`src/rtl/inv_row_dwt97.sv`:
```
// Inverse 9/7 row lifting: {high,low} pairs in, {odd,even} pairs out, 2-pair latency plus end-of-line flush.
// Define INV_ROW_DWT97_SATURATE_EN to saturate stage results; otherwise they wrap to DataWidth.
module inv_row_dwt97 #(
  parameter int DataWidth       = 16,
  parameter int Point           = 10,
  parameter int MaximumSideSize = 512
) (
  input  logic                   clk_i,
  input  logic                   rst_i,
  output logic                   s_ready_o,
  input  logic                   s_valid_i,
  input  logic                   s_sof_i,
  input  logic                   s_eol_i,
  input  logic [2*DataWidth-1:0] s_data_i,
  input  logic                   m_ready_i,
  output logic                   m_valid_o,
  output logic                   m_sof_o,
  output logic                   m_eol_o,
  output logic [2*DataWidth-1:0] m_data_o
);
  localparam int  PW    = DataWidth + Point + 8;
  localparam int  CW    = $clog2(MaximumSideSize / 2) + 1;
  localparam real SCALE = real'(1 << Point);

  typedef logic signed [DataWidth-1:0] smp_t;
  typedef logic signed [PW-1:0]        wide_t;
  typedef enum logic [1:0] {IDLE, RUN, FLUSH1, FLUSH2} state_t;

  localparam wide_t CK   = wide_t'(int'(1.230174105 * SCALE));
  localparam wide_t CIK  = wide_t'(int'(SCALE / 1.230174105));
  localparam wide_t CD   = wide_t'(int'(0.443506852 * SCALE));
  localparam wide_t CG   = wide_t'(int'(0.882911076 * SCALE));
  localparam wide_t CB   = wide_t'(int'(-0.052980118 * SCALE));
  localparam wide_t CA   = wide_t'(int'(-1.586134342 * SCALE));
  localparam wide_t HALF = wide_t'(1) <<< (Point - 1);

  function automatic smp_t sat_dw(input wide_t v);
    if (&v[PW-1:DataWidth-1] || ~|v[PW-1:DataWidth-1]) return v[DataWidth-1:0];
    return v[PW-1] ? {1'b1, {(DataWidth-1){1'b0}}} : {1'b0, {(DataWidth-1){1'b1}}};
  endfunction

  function automatic smp_t rnd_prod(input wide_t p);
    wide_t r;
    r = (p + HALF) >>> Point;
    return sat_dw(r);
  endfunction

  // x - round(c * (a + b)); the operand sum is exact before the multiply
  function automatic smp_t lift(input smp_t x, input smp_t a, input smp_t b, input wide_t c);
    wide_t sum;
    smp_t  p;
    sum = wide_t'(a) + wide_t'(b);
    p   = rnd_prod(sum * c);
`ifdef INV_ROW_DWT97_SATURATE_EN
    return sat_dw(wide_t'(x) - wide_t'(p));
`else
    return x - p;
`endif
  endfunction

  state_t        state;
  logic [CW-1:0] cnt;
  logic          sof_cur, sof_nxt;
  smp_t          o0_p, e1_p, o1_pp, e2_pp;

  logic en, flushing, take, inj, beat, emit;
  smp_t lo, hi, e0, o0, o0_prev, e1_n, o1_m1, o1_m2, e2_m1, e2_nx, o2;

  assign en        = ~m_valid_o | m_ready_i;
  assign flushing  = (state == FLUSH1) || (state == FLUSH2);
  assign s_ready_o = en & ~flushing & ~rst_i;
  assign take      = s_valid_i & s_ready_o;
  assign inj       = en & flushing;
  assign beat      = take | inj;
  assign emit      = cnt >= CW'(2);

  // Beat j yields e1[j], o1[j-1], e2[j-1] and the final pair j-2.
  always_comb begin
    lo      = s_data_i[DataWidth-1:0];
    hi      = s_data_i[2*DataWidth-1:DataWidth];
    e0      = inj ? '0 : rnd_prod(wide_t'(lo) * CK);
    o0      = inj ? '0 : rnd_prod(wide_t'(hi) * CIK);
    o0_prev = (cnt == '0) ? o0 : o0_p;
    e1_n    = inj ? e1_p : lift(e0, o0_prev, o0, CD);
    o1_m1   = lift(o0_p, e1_p, e1_n, CG);
    o1_m2   = (cnt == CW'(1)) ? o1_m1 : o1_pp;
    e2_m1   = lift(e1_p, o1_m2, o1_m1, CB);
    e2_nx   = (state == FLUSH2) ? e2_pp : e2_m1;
    o2      = lift(o1_pp, e2_pp, e2_nx, CA);
  end

  always_ff @(posedge clk_i or posedge rst_i) begin
    if (rst_i) begin
      state     <= IDLE;
      cnt       <= '0;
      sof_cur   <= 1'b0;
      sof_nxt   <= 1'b0;
      o0_p      <= '0;
      e1_p      <= '0;
      o1_pp     <= '0;
      e2_pp     <= '0;
      m_valid_o <= 1'b0;
      m_sof_o   <= 1'b0;
      m_eol_o   <= 1'b0;
      m_data_o  <= '0;
    end else if (en) begin
      if (beat) begin
        o0_p      <= o0;
        e1_p      <= e1_n;
        o1_pp     <= o1_m1;
        e2_pp     <= e2_m1;
        cnt       <= (state == FLUSH2) ? '0 : cnt + CW'(1);
        m_valid_o <= emit;
        m_sof_o   <= emit && (cnt == CW'(2)) && sof_cur;
        m_eol_o   <= emit && (state == FLUSH2);
        if (emit) m_data_o <= {o2, e2_pp};
        if (emit && cnt == CW'(2)) sof_cur <= 1'b0;
      end else begin
        m_valid_o <= 1'b0;
        m_sof_o   <= 1'b0;
        m_eol_o   <= 1'b0;
      end
      // A frame start seen mid-line is deferred to the next line's first output
      if (take) begin
        if (cnt == '0) begin
          sof_cur <= s_sof_i | sof_nxt;
          sof_nxt <= 1'b0;
        end else if (s_sof_i) begin
          sof_nxt <= 1'b1;
        end
      end
      case (state)
        IDLE:    if (take) state <= s_eol_i ? FLUSH1 : RUN;
        RUN:     if (take && s_eol_i) state <= FLUSH1;
        FLUSH1:  state <= FLUSH2;
        FLUSH2:  state <= IDLE;
        default: state <= IDLE;
      endcase
    end
  end

endmodule

```
`config.mk`:
```
export PLATFORM = ihp-sg13g2
export DESIGN_NAME = inv_row_dwt97
export DESIGN_NICKNAME = d
export VERILOG_FILES = /design/src/rtl/inv_row_dwt97.sv
export SDC_FILE = /design/constraint.sdc
export NUM_CORES = 1
export LEC_CHECK = 0
export BUFFER_PORTS_ARGS = -buffer_cell sg13g2_buf_2
export CAP_MARGIN = 20
export CORE_AREA = 18 18 379 382
export DETAILED_ROUTE_END_ITERATION = 10
export DIE_AREA = 0 0 397 400
export GPL_ROUTABILITY_DRIVEN = 0
export GPL_TIMING_DRIVEN = 0
export PLACE_DENSITY = 0.81
export SETUP_SLACK_MARGIN = 0.02
export SKIP_CTS_REPAIR_TIMING = 1
export SKIP_LAST_GASP = 1
export SYNTH_ARGS = -nofsm -noshare
export SYNTH_HDL_FRONTEND = slang
export SYNTH_SLANG_ARGS = --single-unit
export TNS_END_PERCENT = 5
```
`constraint.sdc`:
```
create_clock -name clk_i -period 23.6 [get_ports clk_i]
set_clock_uncertainty 0.05 [all_clocks]
set_input_delay 4.72 -clock clk_i [delete_from_list [all_inputs] [get_ports clk_i]]
set_output_delay 4.72 -clock clk_i [all_outputs]
set_load 0.1 [all_outputs]
```
---- Yosys cells after proc, flatten, opt, wreduce, memory -nomap -nowiden ----
Cells that the tools add are included.
cells by class
  add/subtract/negate cells ............... 15
  multiply operators ...................... 6
  div/mod/pow operators ................... 0
  order comparisons ....................... 1
  equal/unequal tests ..................... 7
  shift operators ......................... 0
  mux-type cells .......................... 44
  bitwise logic cells ..................... 10
  reductions and logical operators ........ 36
operators by type and width
  kind                                                                                 count
  16-bit two-way mux                                                                   24
  16-bit by 16-bit adder with 17-bit output                                            4
  16-bit subtractor                                                                    4
  28-bit by 11-bit adder with 29-bit output, second input constant                     2
  27-bit by 11-bit adder with 28-bit output, second input constant                     2
  9-bit AND reduction                                                                  6
  9-bit OR reduction                                                                   6
  17-bit by 9-bit multiplier with 26-bit output, second input constant                 2
  29-bit by 11-bit adder with 30-bit output, second input constant                     1
  16-bit by 10-bit multiplier with 26-bit output, second input constant                1
  24-bit by 11-bit adder with 25-bit output, second input constant                     1
  17-bit by 8-bit multiplier with 25-bit output, second input constant                 1
  17-bit by 6-bit multiplier with 23-bit output, second input constant                 1
  16-bit by 5-bit multiplier with 21-bit output, second input constant                 1
  1-bit two-way mux                                                                    15
  9-bit by 1-bit adder with 9-bit output, second input constant                        1
  9-bit by 1-bit == test with 1-bit output, second input constant                      1
  9-bit by 2-bit == test with 1-bit output, second input constant                      1
  9-bit by 2-bit greater-or-equal comparator with 1-bit output, second input constant  1
  9-bit zero test                                                                      1
  9-bit two-way mux                                                                    1
  3-bit AND reduction                                                                  3
  2-bit one-hot mux with 4 select lines                                                1
  1-bit logical OR                                                                     7
  12 further kinds                                                                     31
storage, ports and cells
  register bits ........................... 112
  latch bits .............................. 0
  memory bits (writable) .................. 0
  ROM bits ................................ 0
  input port bits ......................... 38
  output and inout bits ................... 36
  word-level logic and storage cells ...... 131
  memories ................................ 0

---- Logic depth before layout (Yosys ltp) ----
Gate-level depths: netlist of run 1.
  word-level depth ........................ 48
  depth in mapped cells ................... 181
  depth with buffers taken out ............ 110

---- Least setup slack after synthesis of run 1 ----
No wires, ideal clock.
  path kind ............................... input-to-reg
  start point ............................. input port s_data_i[21]
  end point ............................... register m_data_o[31]
  library setup time ...................... 0.121 ns
  arrival time ............................ 21.841 ns
  data required time ...................... 23.429 ns
  slack ................................... 1.588 ns
  stages on the path ...................... 165
  buffers on the path ..................... 56
  cells stage by stage .................... buf_8 > nand2b_1 > buf_4 > o21ai_1 > xnor2_1 > buf_2 > nand2_1 > buf_4 > and4_1 > a221oi_1 > buf_4 > o21ai_1 > buf_4 > mux2_1 > buf_8 > nor3_2 > mux2_2 > buf_8 > [... 129 more ...] > o21ai_1 > a221oi_1 > buf_8 > a221oi_1 > nor4_2 > o21ai_1 > nand3_1 > buf_2 > and2_2 > buf_8 > a221oi_1 > buf_4 > nor3_2 > o21ai_1 > a21oi_2 > o21ai_1 > a22oi_1 > or3_1
on the way
  word-level cells in the longest chain between the ends .. 48
  elaborated cells between the ends (all ways) .. 63
  those cells by class .................... add/sub (13); mul (5); mux (25); reduce/logical (20)
RTL lines
  item                                               line  text
  start: declaration                                 14    input logic [2*DataWidth-1:0] s_data_i,
  16-bit by 5-bit multiplier with 21-bit output (*)  82    o0 = inj ? '0 : rnd_prod(wide_t'(hi) * CIK);
  27-bit by 11-bit adder with 28-bit output (*)      44    r = (p + HALF) >>> Point;
  9-bit OR reduction                                 38    if (&v[PW-1:DataWidth-1] || ~|v[PW-1:DataWidth-1]) return v[DataWidth-1:0];
  1-bit zero test                                    38
  1-bit logical OR                                   38
  1-bit two-way mux                                  38
  16-bit two-way mux (*)                             39    return v[PW-1] ? {1'b1, {(DataWidth-1){1'b0}}} : {1'b0, {(DataWidth-1){1'b1}}};
  16-bit two-way mux (*)                             82
  [... 32 more ...]                                  -
  17-bit by 9-bit multiplier with 26-bit output (*)  53    p = rnd_prod(sum * c);
  29-bit by 11-bit adder with 30-bit output (*)      44
  9-bit OR reduction                                 38
  1-bit zero test                                    38
  1-bit logical OR                                   38
  1-bit two-way mux                                  38
  16-bit two-way mux (*)                             39
  16-bit subtractor (*)                              57    return x - p;
  end signal: assignment                             116   if (emit) m_data_o <= {o2, e2_pp};
  end: declaration                                   19    output logic [2*DataWidth-1:0] m_data_o
Mark *: on every way between the ends. The rest lies on a longest branch, timed or not. The select of a mux whose other input is x is not followed.
A chain may end at the register's enable or synchronous reset.

---- Final worst setup path of run 1 ----
Ends and elaborated chain as after synthesis.

==> impl_metrics.env, run 1 <==
export IMPL_synthMuxAreaShare=0.0323
export IMPL_ys_dominant_reg_cell="dfrbpq_1"
export IMPL_insertion_delay_ns=0.24
export IMPL_fill_cells=7101
export IMPL_grt_pass1_vias=51500
export IMPL_cp_arrival_ns=25.79
export IMPL_status="complete, but fails checks"
export IMPL_yosys_area_top_type="xnor2_1"
export IMPL_core_mm2=0.131
export IMPL_worstPathRequired_ns=23.66
export IMPL_clkSlewWorstSetupHoldPaths_ns=0.03
export IMPL_tightest_slew_ns=0.408
export IMPL_grt_max_degree=17
export IMPL_areaGrowthSynthToFinish_pct=8.97
export IMPL_drv_fanout=1
export IMPL_yosys_area_share_simple=0.325
export IMPL_metal3WireLength_um=88500
export IMPL_drc=0
export IMPL_synthCells=7892
export IMPL_clock_fmax_ghz=0.0389
export IMPL_slew_headroom=0.837
export IMPL_maxSlewViolCount=0
export IMPL_antenna_cells=0
export IMPL_grt_first_pass_wirelength_um=329000
export IMPL_pin_count=74
export IMPL_synth_top_cell_area_share=0.112
export IMPL_worstSetupEndpointType="register"
export IMPL_cts_root_buffer="buf_16"
export IMPL_numCtsBuffers=17
export IMPL_crit_slowest_cell="a221oi_1"
export IMPL_die_x_um=397
export IMPL_die_area_mm2=0.159
export IMPL_fin_crit_sh=1.09
export IMPL_syn_area_per_cell_um2=10.6
export IMPL_ant_nets=0
export IMPL_violations="max-fanout violations, negative setup slack"
export IMPL_routed_wl_um=218000
export IMPL_synth_comb_area_leader="simple AND/OR/NAND/NOR gates"
export IMPL_synth_compound_area_share=0.268
export IMPL_syn_nets=7930
export IMPL_ys_seq_area_frac=0.0653
export IMPL_taps=0
export IMPL_setup_ws_ns=-2.12
export IMPL_drtPass1Iterations=5
export IMPL_drv_cap=0
export IMPL_critPathLaunchType="primary input"
export IMPL_die_y_um=400
export IMPL_start_util=0.642
export IMPL_place_ws_ns=-4.45
export IMPL_antenna_found_initial=0
export IMPL_cp_max_fo=8
export IMPL_track_usage=0.166
export IMPL_yosys_top_cells_area="xnor2_1 (11%), o21ai_1 (9.0%), dfrbpq_1 (6.5%)"
export IMPL_synth_xor_area_share=0.141
export IMPL_cts_tree="built"
export IMPL_overflow=0
export IMPL_wl_metal4_um=27200
export IMPL_cts_sinks=112
export IMPL_finalCriticalPeriod_ns=25.72
export IMPL_htree_levels=4
export IMPL_hold_viol=0
export IMPL_hold_path_class="reg -> reg"
export IMPL_synth_common_cells="o21ai_1 (836), nand2_1 (717), nor2_1 (665)"
export IMPL_synth_area_mm2=0.0840
export IMPL_ys_types=46
export IMPL_ff2ff_setup_slack_ns=2.09
export IMPL_clockBufferDepth=2
export IMPL_ys_ff_latch=112
export IMPL_portBuffers=42
export IMPL_rsz0062_at_grt="true"
export IMPL_nets=8700
export IMPL_avgRoutedWirePerCell_um=25.2
export IMPL_synth_most_common_cell="o21ai_1"
export IMPL_cpMostUsedCell="buf_1"
export IMPL_yosysWarnings=1
export IMPL_via_count=58400
export IMPL_post_route_util=0.700
export IMPL_first_iter_violations=5566
export IMPL_criticalPathCategory="in -> reg"
export IMPL_drt_metal2_wl_um=102000
export IMPL_hpwl_um=178000
export IMPL_setup_viol=16
export IMPL_via_per_inst=6.74
export IMPL_critical_path_max_stage_delay_ns=0.28
export IMPL_drive_above_1_share=0.123
export IMPL_fp_row_count=96
flip-flops by register name, indices dropped and copies added (netlist names):
signal     cells
e2_pp         16
o1_pp         16
m_valid_o      1
e1_p          16
m_eol_o        1
sof_nxt        1
cnt            9
sof_cur        1
m_data_o      32
state          2
o0_p          16
m_sof_o        1
cells in the final DEF, fill, tap and decap left out, types with 93 or more instances in the layout:
cell type,Yosys,final
a21o_1,262,262
a21oi_1,598,578
a221oi_1,235,235
a22oi_1,192,192
and2_1,250,249
buf_1,618,1192
buf_2,366,492
buf_4,212,234
buf_8,64,93
dfrbpq_1,112,112
inv_1,288,287
mux2_1,138,137
nand2_1,717,706
nand2b_1,181,180
nand3_1,307,307
nand4_1,98,98
nor2_1,665,650
nor2b_1,114,113
nor3_1,213,198
o21ai_1,836,836
or2_1,131,131
xnor2_1,649,649
xor2_1,168,168
routing by layer:
| metal | part of all wire | GRT usage | up-vias |
|---|---|---|---|
| Metal4 | 0.12 | 0.0276 | 102 |
| Metal3 | 0.41 | 0.244 | 3712 |
| Metal1 | - | - | 28200 |
| Metal2 | 0.47 | 0.413 | 26400 |
| Metal5 | 0.0038 | 0 | - |
logic make-up after synthesis:
group,after synthesis
flip-flops,112
multiplexers,144
buffers and inverters,1563
XOR/XNOR,817
AO/OA/AOI/OAI,2168
AND/OR/NAND/NOR,3088
through the flow:
stage / cell area, um^2 / hold slack, ns / TNS [ns] / cells
global route: 91600 / 0.244 / -34.51 / 8660
floorplan: 84000 / 0.212 / 0 / 7892
finish: 91600 / 0.229 / -16.52 / 8660
global placement: 84400 / 0.221 / -12.13 / 7934
detailed placement: 87100 / 0.225 / -56.18 / 8305
CTS: 87900 / 0.233 / -53.40 / 8322
critical path: cells and delay by family:
family,cells,cell delay [ns]
AOI/OAI and AO/OA,48,6.29
xor gates and xnor gates,17,2.63
buffers and inverters,82,8.08
muxes,3,0.53
and+or+nand+nor,33,3.62
final timing paths:
path | start | endpoint | depth (start not counted)
max | s_data_i[21] | m_data_o[31]$_DFFE_PP0P_ | 183
min reg2reg | m_data_o[20]$_DFFE_PP0P_ | m_data_o[20]$_DFFE_PP0P_ | 2
min | m_data_o[20]$_DFFE_PP0P_ | m_data_o[20]$_DFFE_PP0P_ | 2
max in group asynchronous | rst_i | e1_p[15]$_DFFE_PP0P_ | 5
max reg2reg | cnt[6]$_DFFE_PP0P_ | m_data_o[31]$_DFFE_PP0P_ | 180
min in group asynchronous | rst_i | o1_pp[13]$_DFFE_PP0P_ | 3
cell type report:
type | instances | area (um^2) | share of cell area
inverter | 301 | 1670 | 0.0182
sequential | 112 | 5490 | 0.0599
buffer | 1251 | 12600 | 0.138
timing repair buffer | 762 | 6210 | 0.0678
clock buffer | 17 | 771 | 0.00842
multi-input combinational | 6217 | 64800 | 0.708
Power of run 1 is not shown: default switching activity piles up to over one toggle a cycle in this logic, so the estimate is an artifact.
==> run 2: changes to the inputs <==
- CORE_AREA: 18 18 379 382 -> 18 18 435 334
- DIE_AREA: 0 0 397 400 -> 0 0 453 352
- PLACE_DENSITY: 0.81 -> 0.8
- SLEW_MARGIN: unset -> 0
==> run 2 against run 1 <==
The flow still finishes with violations (max-fanout violations, negative setup slack). Die area rose by 0.41%. Routed wire length grew 6.0%. Critical path type unchanged. Largest cell class unchanged. Global-route usage up 0.45 points.
==> impl_metrics.env, run 2 (same netlist as run 1, synthesis figures left out) <==
export IMPL_status="complete, but fails checks"
export IMPL_violations="max-fanout violations, negative setup slack"
export IMPL_drc=0
export IMPL_crit_family="buffers and inverters"
export IMPL_crit_slowest_cell="a221oi_1"
export IMPL_fp_row_count=83
export IMPL_htree_levels=4
export IMPL_maxSlewViolCount=0
export IMPL_drtPass1Iterations=5
export IMPL_antenna_cells=0
export IMPL_cp_arrival_ns=25.39
export IMPL_worstPathRequired_ns=23.67
export IMPL_pin_count=74
export IMPL_die_area_mm2=0.159
export IMPL_nets=8860
export IMPL_place_ws_ns=-4.01
export IMPL_cp_max_fo=8
export IMPL_rsz0062_at_grt="true"
export IMPL_die_y_um=352
export IMPL_criticalPathCategory="in -> reg"
export IMPL_clkSlewWorstSetupHoldPaths_ns=0.03
export IMPL_largest_reg_flops=32
export IMPL_cts_sinks=112
export IMPL_fin_crit_sh=1.07
export IMPL_drive_above_1_share=0.133
export IMPL_clockBufferDepth=2
export IMPL_drv_cap=0
export IMPL_stdcell_count=8820
export IMPL_hold_path_class="reg -> reg"
export IMPL_first_iter_violations=5247
export IMPL_setup_ws_ns=-1.72
export IMPL_ant_nets=0
export IMPL_die_x_um=453
export IMPL_grt_first_pass_wirelength_um=338000
export IMPL_setup_viol=16
export IMPL_antenna_found_initial=0
export IMPL_slew_headroom=0.809
export IMPL_areaGrowthSynthToFinish_pct=11.9
export IMPL_drt_metal2_wl_um=99000
export IMPL_portBuffers=42
export IMPL_top_register="m_data_o"
export IMPL_finalCriticalPeriod_ns=25.32
export IMPL_cpMostUsedCell="buf_8"
export IMPL_place_inst=8306
export IMPL_via_per_inst=6.75
export IMPL_start_util=0.643
export IMPL_drv_fanout=1
export IMPL_overflow=0
export IMPL_insertion_delay_ns=0.23
export IMPL_tns_ns=-15.15
export IMPL_wl_metal4_um=21000
export IMPL_grt_max_degree=17
export IMPL_hold_viol=0
export IMPL_avgRoutedWirePerCell_um=26.2
export IMPL_clock_fmax_ghz=0.0395
export IMPL_taps=0
export IMPL_grt_pass1_vias=53300
export IMPL_metal3WireLength_um=109000
export IMPL_via_count=59500
export IMPL_hpwl_um=182000
export IMPL_layout_common_cells="buf_1 (1299), o21ai_1 (836), nand2_1 (685), xnor2_1 (649), nor2_1 (641)"
export IMPL_core_mm2=0.131
export IMPL_cts_tree="built"
export IMPL_routed_wl_um=231000
export IMPL_tightest_slew_ns=0.480
export IMPL_track_usage=0.170
export IMPL_critPathLaunchType="primary input"
export IMPL_layout_commonest_cell="buf_1"
export IMPL_crit_buf_inv=69
export IMPL_numCtsBuffers=17
export IMPL_worstSetupEndpointType="register"
export IMPL_cts_root_buffer="buf_16"
export IMPL_critical_path_max_stage_delay_ns=0.33
[run 2: metal layers]
metal,global-route usage,up-vias,share of wire
Metal2,0.367,27200,0.43
Metal5,0.00307,-,0.0094
Metal3,0.308,3694,0.47
Metal4,0.00833,171,0.091
Metal1,-,28500,-
[run 2: worst register-to-register path, delay by kind of cell, from the launching register on]
family | cells | stage delay [ns]
compound gates | 55 | 6.96
xor+xnor | 12 | 1.60
simple gates | 37 | 4.65
flops | 1 | 0.17
buf+inv | 67 | 7.45
[run 2: worst paths after layout]
path	startpoint	endpoint	slack, ns	depth (start not counted)
worst max register to register	cnt[5]$_DFFE_PP0P_	m_data_o[31]$_DFFE_PP0P_	2.57	171
min in group asynchronous	rst_i	cnt[6]$_DFFE_PP0P_	5.05	3
worst min-delay path	m_data_o[28]$_DFFE_PP0P_	m_data_o[28]$_DFFE_PP0P_	0.23	2
worst min register to register	m_data_o[28]$_DFFE_PP0P_	m_data_o[28]$_DFFE_PP0P_	0.23	2
worst max-delay path	s_data_i[21]	m_data_o[31]$_DFFE_PP0P_	-1.72	177
max in group asynchronous	rst_i	m_valid_o$_DFFE_PP0P_	17.64	6
[run 2: area by class of cell]
type | instances | area, um^2
Sequential cell | 112 | 5490
Multi-Input combinational cell | 6217 | 65100
Inverter | 301 | 1670
Timing Repair Buffer | 946 | 8550
Buffer | 1227 | 12500
Clock buffer | 17 | 771
Fill cell | 6810 | 36700
[run 2: metrics by stage]
step            util  instance area (um^2)  hold slack [ns]
5_1_grt        0.720                 94100            0.247
2_1_floorplan      -                 84000            0.212
3_5_place_dp   0.666                 87100            0.225
4_1_cts        0.672                 87900            0.218
6_report       0.720                 94100            0.229
3_3_place_gp   0.646                 84400            0.223
Power of run 2 is left out for the same reason.
